`src/rtl/adaptive_threshold_ctrl.sv`:
```
// Raster-scan sequencer and registered compare stage for the adaptive-threshold pipeline.
// Optionally triggers a box-filter pass, then streams one binarised or pass-through pixel per cycle.
module adaptive_threshold_ctrl #(
   parameter int unsigned WIDTH_BITS  = 8,
   parameter int unsigned HEIGHT_BITS = 8,
   parameter int unsigned RD_LATENCY  = 1,
   parameter int unsigned COLOR_BITS  = 3
) (
   input  logic                   clock,
   input  logic                   reset,
   input  logic                   start,
   input  logic [1:0]             cfg_mode,
   input  logic [7:0]             cfg_offset,
   input  logic [7:0]             cfg_global,
   input  logic                   cfg_invert,
   output logic                   filter_start,
   input  logic                   filter_done,
   output logic [WIDTH_BITS-1:0]  oImageCol,
   output logic [HEIGHT_BITS-1:0] oImageRow,
   input  logic [7:0]             iImageData,
   output logic [WIDTH_BITS-1:0]  oThrCol,
   output logic [HEIGHT_BITS-1:0] oThrRow,
   input  logic [7:0]             iThrData,
   output logic [WIDTH_BITS-1:0]  oX,
   output logic [HEIGHT_BITS-1:0] oY,
   output logic [COLOR_BITS-1:0]  oR,
   output logic [COLOR_BITS-1:0]  oG,
   output logic [COLOR_BITS-1:0]  oB,
   output logic                   oWren,
   output logic                   busy,
   output logic                   done,
   output logic [9:0]             LEDR
);

   typedef enum logic [2:0] {StIdle, StFilter, StScan, StDrain, StDone} state_e;

   state_e                 state_q, state_d;
   logic                   first_q, first_d;
   logic [WIDTH_BITS-1:0]  col_q, col_d;
   logic [HEIGHT_BITS-1:0] row_q, row_d;
   logic [1:0]             mode_q, mode_d;
   logic [7:0]             off_q, off_d;
   logic [7:0]             glob_q, glob_d;
   logic                   inv_q, inv_d;

   logic [RD_LATENCY-1:0]  valid_q, valid_d;
   logic [WIDTH_BITS-1:0]  col_pipe_q [RD_LATENCY];
   logic [WIDTH_BITS-1:0]  col_pipe_d [RD_LATENCY];
   logic [HEIGHT_BITS-1:0] row_pipe_q [RD_LATENCY];
   logic [HEIGHT_BITS-1:0] row_pipe_d [RD_LATENCY];

   logic                   wren_q, wren_d;
   logic [WIDTH_BITS-1:0]  x_q, x_d;
   logic [HEIGHT_BITS-1:0] y_q, y_d;
   logic [COLOR_BITS-1:0]  r_q, r_d, g_q, g_d, b_q, b_d;

   logic [7:0]             thr_sel;
   logic signed [9:0]      sum;
   logic                   white;

   always_comb begin
      state_d = state_q;
      first_d = 1'b0;
      col_d   = col_q;
      row_d   = row_q;
      mode_d  = mode_q;
      off_d   = off_q;
      glob_d  = glob_q;
      inv_d   = inv_q;
      case (state_q)
         StIdle, StDone: begin
            if (start) begin
               mode_d = cfg_mode;
               off_d  = cfg_offset;
               glob_d = cfg_global;
               inv_d  = cfg_invert;
               if (cfg_mode == 2'd1 || cfg_mode == 2'd2) begin
                  state_d = StScan;
               end else begin
                  state_d = StFilter;
                  first_d = 1'b1;
               end
            end
         end
         // A filter_done coinciding with our own start pulse is stale, so skip it.
         StFilter: if (!first_q && filter_done) state_d = StScan;
         StScan: begin
            col_d = col_q + WIDTH_BITS'(1);
            if (&col_q) row_d = row_q + HEIGHT_BITS'(1);
            if (&col_q && &row_q) state_d = StDrain;
         end
         StDrain: if (wren_q && !(|valid_q)) state_d = StDone;
         default: state_d = StIdle;
      endcase
   end

   always_comb begin
      valid_d       = valid_q;
      col_pipe_d    = col_pipe_q;
      row_pipe_d    = row_pipe_q;
      valid_d[0]    = (state_q == StScan);
      col_pipe_d[0] = col_q;
      row_pipe_d[0] = row_q;
      for (int i = 1; i < int'(RD_LATENCY); i++) begin
         valid_d[i]    = valid_q[i-1];
         col_pipe_d[i] = col_pipe_q[i-1];
         row_pipe_d[i] = row_pipe_q[i-1];
      end
   end

   // Sum is 10-bit signed so pixel + offset never wraps.
   always_comb begin
      thr_sel = (mode_q == 2'd1) ? glob_q : iThrData;
      sum     = $signed({2'b00, iImageData}) + $signed({{2{off_q[7]}}, off_q});
      white   = (sum > $signed({2'b00, thr_sel})) ^ inv_q;
   end

   always_comb begin
      wren_d = valid_q[RD_LATENCY-1];
      x_d    = x_q;
      y_d    = y_q;
      r_d    = r_q;
      g_d    = g_q;
      b_d    = b_q;
      if (valid_q[RD_LATENCY-1]) begin
         x_d = col_pipe_q[RD_LATENCY-1];
         y_d = row_pipe_q[RD_LATENCY-1];
         if (mode_q == 2'd2) begin
            r_d = iImageData[7 -: COLOR_BITS];
            g_d = iImageData[7 -: COLOR_BITS];
            b_d = iImageData[7 -: COLOR_BITS];
         end else begin
            r_d = {COLOR_BITS{white}};
            g_d = {COLOR_BITS{white}};
            b_d = {COLOR_BITS{white}};
         end
      end
   end

   always_ff @(posedge clock) begin
      if (reset) begin
         state_q    <= StIdle;
         first_q    <= 1'b0;
         col_q      <= '0;
         row_q      <= '0;
         mode_q     <= '0;
         off_q      <= '0;
         glob_q     <= '0;
         inv_q      <= 1'b0;
         valid_q    <= '0;
         col_pipe_q <= '{default: '0};
         row_pipe_q <= '{default: '0};
         wren_q     <= 1'b0;
         x_q        <= '0;
         y_q        <= '0;
         r_q        <= '0;
         g_q        <= '0;
         b_q        <= '0;
      end else begin
         state_q    <= state_d;
         first_q    <= first_d;
         col_q      <= col_d;
         row_q      <= row_d;
         mode_q     <= mode_d;
         off_q      <= off_d;
         glob_q     <= glob_d;
         inv_q      <= inv_d;
         valid_q    <= valid_d;
         col_pipe_q <= col_pipe_d;
         row_pipe_q <= row_pipe_d;
         wren_q     <= wren_d;
         x_q        <= x_d;
         y_q        <= y_d;
         r_q        <= r_d;
         g_q        <= g_d;
         b_q        <= b_d;
      end
   end

   always_comb begin
      LEDR    = '0;
      LEDR[0] = (state_q == StIdle);
      LEDR[1] = (state_q == StFilter);
      LEDR[2] = (state_q == StScan) || (state_q == StDrain);
      LEDR[3] = (state_q == StDone);
   end

   assign filter_start = (state_q == StFilter) && first_q;
   assign busy         = (state_q == StFilter) || (state_q == StScan) || (state_q == StDrain);
   assign done         = (state_q == StDone);
   assign oImageCol    = col_q;
   assign oImageRow    = row_q;
   assign oThrCol      = col_q;
   assign oThrRow      = row_q;
   assign oX           = x_q;
   assign oY           = y_q;
   assign oR           = r_q;
   assign oG           = g_q;
   assign oB           = b_q;
   assign oWren        = wren_q;

endmodule

```
`config.mk`:
```
export PLATFORM = asap7
export DESIGN_NAME = adaptive_threshold_ctrl
export DESIGN_NICKNAME = d
export VERILOG_FILES = /design/src/rtl/adaptive_threshold_ctrl.sv
export SDC_FILE = /design/constraint.sdc
export NUM_CORES = 1
export LEC_CHECK = 0
export BUFFER_PORTS_ARGS = -buffer_cell BUFx2_ASAP7_75t_R
export CAP_MARGIN = 0
export CORE_MARGIN = 1
export CORE_UTILIZATION = 35
export CORNER = BC
export CTS_CLUSTER_SIZE = 20
export DETAILED_ROUTE_END_ITERATION = 10
export HOLD_SLACK_MARGIN = 5.0
export PLACE_DENSITY_LB_ADDON = 0.12
export SKIP_CTS_REPAIR_TIMING = 1
export SYNTH_ARGS = -nofsm -noshare
export SYNTH_HDL_FRONTEND = slang
export SYNTH_SLANG_ARGS = --single-unit
export TNS_END_PERCENT = 100
```
`constraint.sdc`:
```
# times in ps, capacitances in fF
create_clock -name clock -period 335 [get_ports clock]
set_clock_uncertainty 20 [all_clocks]
set_input_delay 67 -clock clock [delete_from_list [all_inputs] [get_ports clock]]
set_output_delay 67 -clock clock [all_outputs]
set_load 5 [all_outputs]
```
# Word level (Yosys, flattened, before mapping)
# Cells that the tools add are included.
# totals
regBits	76
in_bits	39
elab_cells	61
out_inout_bits	71
# classes
eq_ne	12
addsub	3
muxes	9
bitwise_logic	3
n_reduce_logical	18
order_cmp	1
# ops
op	n
8-bit by 1-bit adder with 8-bit output, second input constant	2
8-bit AND reduction	2
3-bit 2-to-1 mux	5
3-bit case mux with 4 select lines	1
9-bit by 8-bit adder with 10-bit output	1
10-bit by 9-bit > comparator with 1-bit output	1
9-bit AND reduction	1
8-bit 2-to-1 mux	1
3-bit by 2-bit equality test with 1-bit output, second input constant	2
2-bit by 1-bit equality test with 1-bit output, second input constant	2
2-bit equality test, second input constant	2
1-bit logical AND	4
1-bit logical OR	4
2-bit by 1-bit != test with 1-bit output, second input constant	2
2-bit != test, second input constant	2
4-bit AND reduction	1
3-bit by 1-bit equality test with 1-bit output, second input constant	1
3-bit equality test, second input constant	1
3-bit zero test	1
3-bit OR reduction	1
1-bit zero test	2
2-bit 2-to-1 mux	1
1-bit NOT	2
2-bit AND reduction	1
3 further kinds	3

# Longest topological paths before layout
# Gate-level depths: netlist of the first run.
# depth
depth_word	5
ltp_mapped	13
ltp_nobuf	13

# Worst setup path after synthesis of the first run
# Ideal clock, no wire load.
# synth_path
path_kind	input to register
from	in iImageData[0]
to	reg b_q[0] (netlist: oB[0])
t_required_ps	299.6
setup_ps	15.4
slack_ps	5.5
n_path_buf	0
arrival_time_ps	294.2
path_stages	12
path_cell_list	AND2x2 > FAx1 > INVx1 > MAJx2 > AO221x1 > AND2x2 > MAJx2 > AOI22x1 > AO31x2 > AO211x2 > OA21x2 > AND4x2
# synth_between
elab_chain_len	4
# synth_rtl
element	line_no	rtl
from (decl)	20	input logic [7:0] iImageData,
9-bit by 8-bit adder with 10-bit output	114	sum = $signed({2'b00, iImageData}) + $signed({{2{off_q[7]}}, off_q});
10-bit by 9-bit > comparator with 1-bit output	115	white = (sum > $signed({2'b00, thr_sel})) ^ inv_q;
1-bit bitwise XOR	115	
3-bit 2-to-1 mux	128	if (mode_q == 2'd2) begin
to (signal assigned)	158	b_q <= '0;
to (signal assigned)	176	b_q <= b_d;
to (decl)	55	logic [COLOR_BITS-1:0] r_q, r_d, g_q, g_d, b_q, b_d;
# No other way between the ends.
# A chain may end at the register's enable or synchronous reset.

# Worst setup path in the final report of the first run
# layout_path
from	reg off_q[0]
to	reg b_q[1] (netlist: oB[1])
# layout_between
elab_chain_len	4
# layout_rtl
element	line_no	rtl
from (decl)	42	logic [7:0] off_q, off_d;
from (signal assigned)	147	off_q <= '0;
from (signal assigned)	165	off_q <= off_d;
9-bit by 8-bit adder with 10-bit output	114	
10-bit by 9-bit > comparator with 1-bit output	115	
1-bit bitwise XOR	115	
3-bit 2-to-1 mux	128	
# No other way between the ends.

==> summary.txt, run 1 <==
Outcome
  • Outcome: finished clean

Cells and area
  • Sequential Area: ~22 sq um
  • Footprint of the multi-input gates: about 29 sq um
  • Fin area: about 67 sq um
  • Ant. Diodes: 0
  • FILL cells: 891
  • Finished Core Util: between 40% and 50%
  • Share of layout cells above drive strength 1: between 40% and 50%
  • Nets: between 500 and 600
  • P&R area growth vs syn: 15.83%

Global routing
  • M4 usage: around 3.0%
  • GR Util All Layers: 6.838%
  • Total gr overflow: 0
  • M3 usage: approximately 12%
  • GRT M2 Usage: approximately 16%
  • Pin count of the biggest net entering global routing: 58
  • Vias in the first global route: 4016
  • GRT busiest layer: M2
  • First-pass GRT wire length: just under 2000 um

Critical path
  • Worst Path Buf+Inv: 2
  • CP Cell Sequence: INVx2 -> AND2x2 -> FAx1 -> INVx1 -> MAJx2 -> OA211x2 -> OA21x2 -> OR3x1 -> AOI221x1 -> AO21x1 -> AO211x2 -> OA21x2 -> AND4x2
  • Slowest stage delay, CP: about 43 ps
  • RR Startpoint: off_q[0]
  • FF-to-FF End: oB[1]
  • Worst-path maximum fanout: 3
  • Reg2reg path depth: 13
  • Critical Path Most Common Cell: OA21x2
  • Worst endpoint required time: 354 ps
  • Family with the most delay on the worst path: compound AO/OA/AOI/OAI gates
  • CP Launch Type: register
  • R2r setup slk: 10 ps
  • Kind of critical path: register to register
  • CP max stage cell: DFFHQNx1
  • Critical Path End Type: register
  • Crit. path cell count: 13
  • WP data arrival: around 340 ps

Place
  • DP Worst Slack: -19.74 ps
  • Number of buffers added on ports: between 100 and 150
  • Post-DP Area: about 66 sq um
  • RePlAce Congestion: 0.5590
  • Detailed placement HPWL: roughly 920 um

Yosys
  • Main flop type after synthesis: DFFHQNx1
  • Number of synthesized register bits: between 70 and 80
  • Synth top area share: 38.07%
  • Top cells by area, synth: DFFHQNx1 38%, OA211x2 7.6%, BUFx2 6.0%
  • Cell taking the most area after synthesis: DFFHQNx1
  • Syn Area/Cell: about 0.12 sq um
  • Post-synth cell types: 43
  • Fraction of registers with async set/reset: 0%
  • Seq/Total Area, Yosys: between 30% and 40%
  • Post-Syn Instances: around 470
  • Syn Std Cell Area: 58.22 sq um
  • YS warnings: 1

Die
  • Die ar.: about 220 sq um
  • # rows: between 40 and 50
  • Initial Util: 35.70%
  • Core area: approximately 160 sq um
  • I/O pin total: 110
  • Die W: 14.90 um
  • Die Y: 14.90 um

Pwr
  • Total Power: between 1 and 1.5 mW
  • Worst VDD drop: about 0.0037 V
  • Internal power: 0.8247 mW
  • Pwr Density: a little under 20000 mW/mm^2
  • Clk pwr share: between 15 and 20%
  • Combinational share of power: approximately 48%
  • Switching part of the total: between 30 and 40%
  • Static Leak: 41.26 nW
  • Switching pwr: roughly 0.50 mW
  • Sequential share of power: between 30% and 40%

Timing
  • Slew @ Worst Pin: 100.5 ps
  • Fin crit period: between 300 and 400 ps
  • Final WS setup: roughly 10 ps
  • Final Slew Violations: 0
  • RSZ-0062 raised after global routing: no
  • Max Clock Freq: ~3100 MHz
  • Final Cycle Share: 96.92%
  • Relative slew slack: between 60% and 70%
  • Final hold violations: 0
  • Final setup fails: 0
  • TNS Setup: 0 ps

Hold path
  • Worst Hold Path EP: glob_q[3]
  • WHS Path Cells: 2
  • Min-delay src: cfg_global[3]
  • Hold Path Class: input port to register

CTS
  • Clock sinks: between 70 and 80
  • H-tree depth: 3
  • CTS Buffer Depth: 2
  • CTS tree: built
  • Worst-Skew Late Latency: between 40 and 50 ps
  • Clk root buf: BUFx4
  • Worst-path clk slew: about 18 ps
  • Cts bufs inserted: 9

Detailed routing
  • Wirelength per Cell: approximately 1.9 um
  • DR pass1 iterations: 4
  • # DRC: 0
  • Post-route ant nets: 0
  • Via count: about 4000
  • DRT iter0 DRCs: 72
  • Vias per cell: 6.362
  • Final WL: approximately 1200 um

Job
  • MaxCap Viol Count: 0
-- cells by family (layout without fill, tap and decap cells) --
kind of cell / Yosys count / after routing / share of synthesized area [%]
AND/OR/NAND/NOR: 133 / 133 / 20.76
buffers and inverters: 128 / 207 / 12.42
AO/OA/AOI/OAI: 102 / 102 / 21.11
flip-flops: 76 / 76 / 38.07
XOR/XNOR: 22 / 22 / 6.086
adder cells (fa/ha/maj): 6 / 6 / 1.478
other: 1 / 6 / 0.07513
-- synth_stat cells, drive strengths merged (2+ instances only) --
master and n:
OAI21 7, OR3 13, AND2 22, OA21 9, AO22 2, BUF 50, NAND2 36, AOI21 2
AO31 2, AO211 2, DFFHQN 76, INV 78, AO21 25, XOR2 5, OR4 7, OR5 2
AND4 4, NOR3 2, XNOR2 17, NOR2 21, AOI221 2, OA211 38, OR2 5, AND3 20
AO221 4, AOI211 3, MAJ 5
-- per-layer routing --
metal  part of all wire [%]  wire length [um]
M2                       44               545
M3                       44               537
M4                      6.9                85
M5                      5.0                61
M6                        0                 0
M7                        0                 0
-- power groups by stage --
stage	registers (mW)	clock network, mW	logic (mW)
4_1_cts	0.490	0.206	0.636
3_5_place_dp	0.504	0	0.634
6_report	0.490	0.202	0.635
3_3_place_gp	0.504	0	0.630
2_1_floorplan	0.498	0	0.543
5_1_grt	0.494	0.216	0.666
-- metrics by stage --
stage	hold slack [ps]	instances
global route	14.53	646
detailed placement	20.03	631
CTS	15.81	645
floorplan	18.20	473
global placement	19.87	631
finish	17.90	646
-- cell type report --
type	count	area share, %
Tie cell	6	0.3892
Multi-Input combinational cell	263	42.68
Clock inverter	4	0.4757
Tap cell	94	4.065
Timing Repair Buffer	115	12.69
Clock buffer	10	1.535
Sequential cell	76	32.86
Inverter	78	5.297
-- state kept, by name, indices dropped and copies added (netlist names), 2 cells and up --
signal / flops
mode_q: 2
col_pipe_q: 8
oB: 3
oY: 8
oX: 8
oImageRow: 8
row_pipe_q: 8
oImageCol: 8
state_q: 3
glob_q: 8
off_q: 8
-- worst max-delay path by stage --
stage             startpoint  endpoint  slack, ps
4_1_cts             off_q[0]     oB[2]          8
3_3_place_gp   iImageData[0]     oB[0]        -16
2_1_floorplan  iImageData[0]     oB[0]          5
5_1_grt             off_q[0]     oB[1]        0.8
6_report            off_q[0]     oB[1]         10
3_5_place_dp   iImageData[0]     oB[1]        -20
-- cell usage in the layout (no fill, tap or decap), types with 7 or more instances in the layout --
cell and instances:
BUFx2 103, DFFHQNx1 76, INVx1 73, OA211x2 38
NAND2x1 36, AO21x1 25, AND2x2 22, NOR2x1 21
AND3x1 19, XNOR2x2 16, OR3x1 13, BUFx3 12
OA21x2 9, BUFx4 9, OR4x1 7, OAI21x1 7
No activity file was read; power rests on OpenSTA's default activity.
==> run 2: changes to the inputs <==
--- a/config.mk
+++ b/config.mk
@@ -10,7 +10,6 @@
 export CORE_MARGIN = 1
 export CORE_UTILIZATION = 35
 export CORNER = BC
-export CTS_CLUSTER_SIZE = 20
 export DETAILED_ROUTE_END_ITERATION = 10
 export HOLD_SLACK_MARGIN = 5.0
 export PLACE_DENSITY_LB_ADDON = 0.12
==> constraint.sdc (replaced) <==
# times in ps, capacitances in fF
create_clock -name clock -period 360 [get_ports clock]
set_clock_uncertainty 20 [all_clocks]
set_input_delay 0 -clock clock [delete_from_list [all_inputs] [get_ports clock]]
set_output_delay 0 -clock clock [all_outputs]
set_load 5 [all_outputs]
==> summary.txt, run 2 (synthesized netlist as in run 1, its figures left out) <==
Outcome
  • Outcome: finished clean (unchanged)

Timing
  • Final WS setup: 17.31 ps (was 10.33 ps)
  • TNS Setup: 0 ps (unchanged)
  • Final hold violations: 0 (unchanged)
  • Final Cycle Share: 95.19% (was 96.92%)
  • Relative slew slack: 51.62% (was 68.60%)
  • Slew @ Worst Pin: 154.8 ps (was 100.5 ps)
  • Final setup fails: 0 (unchanged)
  • RSZ-0062 raised after global routing: no (unchanged)
  • Max Clock Freq: 2918 MHz (was 3080 MHz)
  • Final Slew Violations: 0 (unchanged)
  • Fin crit period: 342.7 ps (was 324.7 ps)

Detailed routing
  • Final WL: 1321 um (was 1229 um)
  • Length of routed wiring on M2: 551 um (was 545 um)
  • DR pass1 iterations: 2 (was 4)
  • M3 WL: 605 um (was 537 um)
  • Vias per cell: 6.143 (was 6.362)
  • Post-route ant nets: 0 (unchanged)
  • DRT iter0 DRCs: 93 (was 72)
  • Wirelength per Cell: 1.745 um (was 1.902 um)
  • # DRC: 0 (unchanged)
  • Via count: 4650 (was 4110)
  • M4 WL: 90 um (was 85 um)

Critical path
  • CP Launch Type: register (unchanged)
  • Worst endpoint required time: 381 ps (was 354 ps)
  • Crit path from: off_q[0] (unchanged)
  • Reg2reg path depth: 14 (was 13)
  • Worst-path maximum fanout: 3 (unchanged)
  • FF-to-FF End: oB[1] (unchanged)
  • Critical Path End Type: register (unchanged)
  • RR Startpoint: off_q[0] (unchanged)
  • Kind of critical path: register to register (unchanged)
  • WP data arrival: 363 ps (was 344 ps)
  • R2r setup slk: 17 ps (was 10 ps)

Die
  • Die Y: 14.90 um (unchanged)
  • Core area: 163.1 sq um (unchanged)
  • Initial Util: 35.70% (unchanged)
  • I/O pin total: 110 (unchanged)
  • Die ar.: 221.9 sq um (unchanged)
  • # rows: 47 (unchanged)
  • Die W: 14.90 um (unchanged)

Place
  • DP Worst Slack: 28.57 ps (was -19.74 ps)
  • Detailed placement HPWL: 924.8 um (was 916.5 um)
  • Number of buffers added on ports: 103 (unchanged)
  • RePlAce Congestion: 0.5398 (was 0.5590)
  • # placed instances: 622 (was 631)

Global routing
  • Pin count of the biggest net entering global routing: 43 (was 58)
  • First-pass GRT wire length: 1921 um (was 1951 um)
  • GR Util All Layers: 6.794% (was 6.838%)
  • Total gr overflow: 0 (unchanged)
  • Vias in the first global route: 3822 (was 4016)

Pwr
  • Worst VDD drop: 0.003463 V (was 0.003733 V)
  • Switching pwr: 0.4760 mW (was 0.5018 mW)
  • Sequential share of power: 35.5% (was 36.9%)
  • Switching part of the total: 36.81% (was 37.83%)
  • Static Leak: 46.34 nW (was 41.26 nW)
  • Combinational share of power: 47.8% (was 47.9%)
  • Internal power: 0.8169 mW (was 0.8247 mW)
  • Clk pwr share: 16.7% (was 15.2%)
  • Pwr Density: 17100 mW/mm^2 (was 19670 mW/mm^2)

Hold path
  • WHS Path Cells: 6 (was 2)
  • Hold Path Class: input port to register (unchanged)
  • Worst Hold Path EP: row_pipe_q[0] (was glob_q[3])
  • Min-delay src: reset (was cfg_global[3])

Cells and area
  • Nets: 698 (was 589)
  • Commonest non-fill, non-tap cell in the layout: BUFx2 (unchanged)
  • Share of layout cells above drive strength 1: 53.70% (was 44.57%)
  • Non-Filler Instances: 757 (was 646)
  • Commonest non-fill, non-tap cells in the layout: 225 x BUFx2, 76 x DFFHQNx1, 74 x INVx1 (was 103 x BUFx2, 76 x DFFHQNx1, 73 x INVx1)
  • Finished Core Util: 46.36% (was 41.35%)
  • Ant. Diodes: 0 (unchanged)
  • P&R area growth vs syn: 29.88% (was 15.83%)

Job
  • MaxCap Viol Count: 0 (unchanged)

CTS
  • Clk root buf: BUFx4 (unchanged)
  • Clock sinks: 76 (unchanged)
  • Worst-Skew Late Latency: 48 ps (about the same)
  • CTS tree: built (unchanged)
  • Worst-path clk slew: 19 ps (was 18 ps)
  • H-tree depth: 3 (unchanged)
  • Cts bufs inserted: 9 (unchanged)
  • CTS Buffer Depth: 2 (unchanged)
[run 2: how the worst max path moves through the flow]
stage            end  slack, ps  depth (start not counted)
6_report       oB[1]         17                         14
3_3_place_gp   oB[1]         32                         13
5_1_grt        oB[2]          8                         14
4_1_cts        oB[1]         31                         13
2_1_floorplan  oB[0]         42                         13
3_5_place_dp   oB[0]         29                         13
[run 2: final cells by class]
cell class                      count  area, sq um
Fill cell                         874        87.48
Multi-Input combinational cell    263        28.78
Sequential cell                    76        22.16
Timing Repair Buffer              224        16.42
Inverter                           78        3.558
Tap cell                           94        2.741
Clock buffer                       14        1.487
Tie cell                            6       0.2624
Clock inverter                      2       0.2041
[run 2: layer usage]
| layer | track usage [%] | share of wire, % | vias up |
|---|---|---|---|
| M1 | - | - | 1892 |
| M2 | 16.09 | 42 | 2468 |
| M3 | 11.80 | 46 | 216 |
| M4 | 2.292 | 6.8 | 74 |
| M5 | 3.302 | 5.5 | 0 |
| M6 | 0 | 0 | 0 |
| M7 | 0 | 0 | - |
[run 2: through the flow]
stage	hold slack (ps)	area [sq um]	power, mW
final	8.129	75.61	1.293
after detailed placement	2.533	65.25	1.043
after global routing	9.154	75.61	1.338
after global placement	2.453	65.25	1.040
after CTS	-50.63	66.94	1.252
after floorplan	-8.924	58.44	0.9682
[run 2: power by group through the flow]
stage	clock, mW	combinational (mW)	sequential [mW]
after floorplan	0	0.505	0.463
after global placement	0	0.568	0.472
after detailed placement	0	0.571	0.472
after CTS	0.220	0.573	0.460
after global routing	0.229	0.646	0.463
final	0.216	0.617	0.460
[run 2: worst max-delay path: stages (launching register included)]
cell and delay, ps:
DFFHQNx1 45, INVx1 14, AND2x2 19, FAx1 21, INVx1 12, MAJx2 25, AO221x1 21, AND2x2 17
MAJx2 23, AOI22x1 19, AO31x2 22, AO211x2 18, OA21x2 18, AND4x2 25, BUFx2 13
==> run 3: changes to the inputs <==
--- a/config.mk
+++ b/config.mk
@@ -5,13 +5,14 @@
 export SDC_FILE = /design/constraint.sdc
 export NUM_CORES = 1
 export LEC_CHECK = 0
+export ABC_AREA = 1
 export BUFFER_PORTS_ARGS = -buffer_cell BUFx2_ASAP7_75t_R
 export CAP_MARGIN = 0
 export CORE_MARGIN = 1
 export CORE_UTILIZATION = 35
 export CORNER = BC
 export DETAILED_ROUTE_END_ITERATION = 10
-export HOLD_SLACK_MARGIN = 5.0
+export HOLD_SLACK_MARGIN = 12.0
 export PLACE_DENSITY_LB_ADDON = 0.12
 export SKIP_CTS_REPAIR_TIMING = 1
 export SYNTH_ARGS = -nofsm -noshare
==> summary.txt, run 3 <==
Hold path
  • Worst Hold Path EP: row_pipe_q[4] (was row_pipe_q[0])
  • Min-delay src: reset (unchanged)
  • WHS Path Cells: 6 (unchanged)
  • Hold Path Class: input port to register (unchanged)

Place
  • RePlAce Congestion: 0.5398 (unchanged)
  • Number of buffers added on ports: 103 (unchanged)
  • # placed instances: 748 (was 622)
  • Detailed placement HPWL: 1129 um (was 924.8 um)
  • DP Worst Slack: 33.55 ps (was 28.57 ps)

CTS
  • Worst-Skew Late Latency: 48 ps (about the same)
  • CTS Buffer Depth: 2 (unchanged)
  • H-tree depth: 3 (unchanged)
  • Cts bufs inserted: 9 (unchanged)
  • Clock sinks: 76 (unchanged)
  • Clk root buf: BUFx4 (unchanged)
  • Worst-path clk slew: 19 ps (about the same)
  • CTS tree: built (unchanged)

Timing
  • Max Clock Freq: 3013 MHz (was 2918 MHz)
  • Relative slew slack: 49.96% (was 51.62%)
  • Final Cycle Share: 92.20% (was 95.19%)
  • Final Slew Violations: 0 (unchanged)
  • RSZ-0062 raised after global routing: no (unchanged)
  • Fin crit period: 331.9 ps (was 342.7 ps)
  • Final setup fails: 0 (unchanged)
  • TNS Setup: 0 ps (unchanged)
  • Final WS setup: 28.09 ps (was 17.31 ps)
  • Final hold violations: 0 (unchanged)
  • Slew @ Worst Pin: 160.1 ps (was 154.8 ps)

Detailed routing
  • Final WL: 1494 um (was 1321 um)
  • DRT iter0 DRCs: 54 (was 93)
  • Wirelength per Cell: 1.707 um (was 1.745 um)
  • Via count: 5280 (was 4650)
  • DR pass1 iterations: 4 (was 2)
  • Post-route ant nets: 0 (unchanged)
  • # DRC: 0 (unchanged)
  • Vias per cell: 6.034 (was 6.143)

Critical path
  • Critical Path End Type: register (unchanged)
  • WP data arrival: 358 ps (was 363 ps)
  • CP Launch Type: register (unchanged)
  • Worst endpoint required time: 386 ps (was 381 ps)
  • Worst-path maximum fanout: 4 (was 3)
  • Kind of critical path: register to register (unchanged)
  • Reg2reg path depth: 15 (was 14)
  • R2r setup slk: 28 ps (was 17 ps)
  • RR Startpoint: off_q[0] (unchanged)
  • FF-to-FF End: oB[1] (unchanged)

Pwr
  • Pwr Density: 17820 mW/mm^2 (was 17100 mW/mm^2)
  • Total Power: 1.529 mW (was 1.293 mW)
  • Static Leak: 52.86 nW (was 46.34 nW)
  • Worst VDD drop: 0.004618 V (was 0.003463 V)

Cells and area
  • Share of layout cells above drive strength 1: 42.43% (was 53.70%)
  • Nets: 809 (was 698)
  • Non-Filler Instances: 875 (was 757)
  • FILL cells: 1031 (was 874)
  • P&R area growth vs syn: 26.52% (was 29.88%)
  • Finished Core Util: 44.88% (was 46.36%)
  • Commonest non-fill, non-tap cell in the layout: BUFx2 (unchanged)
  • Commonest non-fill, non-tap cells in the layout: 215 x BUFx2, 93 x INVx1, 76 x DFFHQNx1 (was 225 x BUFx2, 76 x DFFHQNx1, 74 x INVx1)
  • Ant. Diodes: 0 (unchanged)

Die
  • Die ar.: 253.3 sq um (was 221.9 sq um)
  • I/O pin total: 110 (unchanged)
  • Initial Util: 35.47% (was 35.70%)
  • Core area: 191.1 sq um (was 163.1 sq um)
  • Die W: 15.92 um (was 14.90 um)
  • # rows: 51 (was 47)
  • Die Y: 15.92 um (was 14.90 um)

Yosys
  • Synth top area share: 32.70% (was 38.07%)
  • YS warnings: 1 (unchanged)
  • Main flop type after synthesis: DFFHQNx1 (unchanged)
  • Top cells by area, synth: DFFHQNx1 33%, AOI21x1 9.1%, NOR2x1 7.9% (was DFFHQNx1 38%, OA211x2 7.6%, BUFx2 6.0%)
  • Commonest cells post-synth: 93 x INVx1, 76 x DFFHQNx1, 61 x NOR2x1 (was 76 x DFFHQNx1, 74 x INVx1, 48 x BUFx2)
  • Top-count cell post-synth: INVx1 (was DFFHQNx1)
  • Cell taking the most area after synthesis: DFFHQNx1 (unchanged)
  • Syn Std Cell Area: 67.78 sq um (was 58.22 sq um)
  • Number of synthesized register bits: 76 (unchanged)
  • Post-synth cell types: 36 (was 43)
  • Post-Syn Instances: 580 (was 468)
  • Syn Area/Cell: 0.1169 sq um (was 0.1244 sq um)
  • Fraction of registers with async set/reset: 0% (unchanged)
  • Seq/Total Area, Yosys: 32.70% (was 38.07%)

Global routing
  • Vias in the first global route: 4675 (was 3822)
  • Total gr overflow: 0 (unchanged)
  • First-pass GRT wire length: 2254 um (was 1921 um)
  • Pin count of the biggest net entering global routing: 40 (was 43)
  • GR Util All Layers: 7.050% (was 6.794%)

Job
  • MaxCap Viol Count: 0 (unchanged)

Outcome
  • Outcome: finished clean (unchanged)
-- run 3: report_power, final --
group | switching, mW | internal, mW
Combinational | 0.489 | 0.334
Clock | 0.125 | 0.128
Sequential | 0.0467 | 0.405
-- run 3: cell families (layout without fill, tap and decap cells) --
group,after synthesis,in the layout,share of synthesized area (%)
AOI/OAI and AO/OA,154,154,24.91
xor gates and xnor gates,14,14,3.334
adders and majority gates,2,2,0.4947
buffers and inverters,149,337,12.15
DFF,76,76,32.70
other,1,6,0.06453
and+or+nand+nor,184,184,26.35
-- run 3: cell type report --
| class | count | area [sq um] | area share (%) |
|---|---|---|---|
| tie cells | 6 | 0.2624 | 0.3060 |
| well taps | 102 | 2.974 | 3.468 |
| clock buffers | 12 | 1.706 | 1.989 |
| repair buffers | 220 | 16.11 | 18.79 |
| inverters | 102 | 4.709 | 5.491 |
| multi-input cells | 354 | 37.34 | 43.54 |
| flip-flops and latches | 76 | 22.16 | 25.84 |
| clock inverters | 3 | 0.4957 | 0.5780 |
-- run 3: through the flow --
step / hold slack [ps] / area, sq um
after global placement: 8.644 / 75.39
after CTS: -45.94 / 77.59
after detailed placement: 8.759 / 75.39
final: 12.31 / 85.76
after global routing: 12.61 / 85.76
after floorplan: -23.42 / 68.00
-- run 3: routing by layer --
| layer | part of all wire (%) | track usage, % | vias up | routed length [um] |
|---|---|---|---|---|
| M4 | 8.0 | 2.414 | 71 | 120 |
| M6 | 0 | 0 | 0 | 0 |
| M5 | 4.4 | 2.539 | 0 | 65 |
| M2 | 42 | 16.56 | 2779 | 621 |
| M7 | 0 | 0 | - | 0 |
| M3 | 46 | 13.08 | 232 | 687 |
| M1 | - | - | 2198 | - |
-- run 3: worst max-delay path: stages (launching register included) --
cell	delay, ps
DFFHQNx1	45
INVx2	12
NAND2x2	10
INVx1	9
FAx1	74
AND2x2	31
OAI21x1	12
OR2x2	18
NOR2x1	12
NAND2x1	13
NOR2x1	10
AOI21x1	11
AOI21x1	10
OAI21x1	17
AOI21x1	9
BUFx2	14
-- run 3: worst max-delay path by stage --
| stage | start | endpoint | cells after the start |
|---|---|---|---|
| 6_report | off_q[0] | oB[1] | 15 |
| 5_1_grt | off_q[0] | oB[0] | 15 |
| 4_1_cts | off_q[0] | oB[0] | 13 |
| 3_5_place_dp | off_q[0] | oB[0] | 14 |
| 3_3_place_gp | off_q[0] | oB[0] | 14 |
| 2_1_floorplan | off_q[0] | oB[0] | 14 |
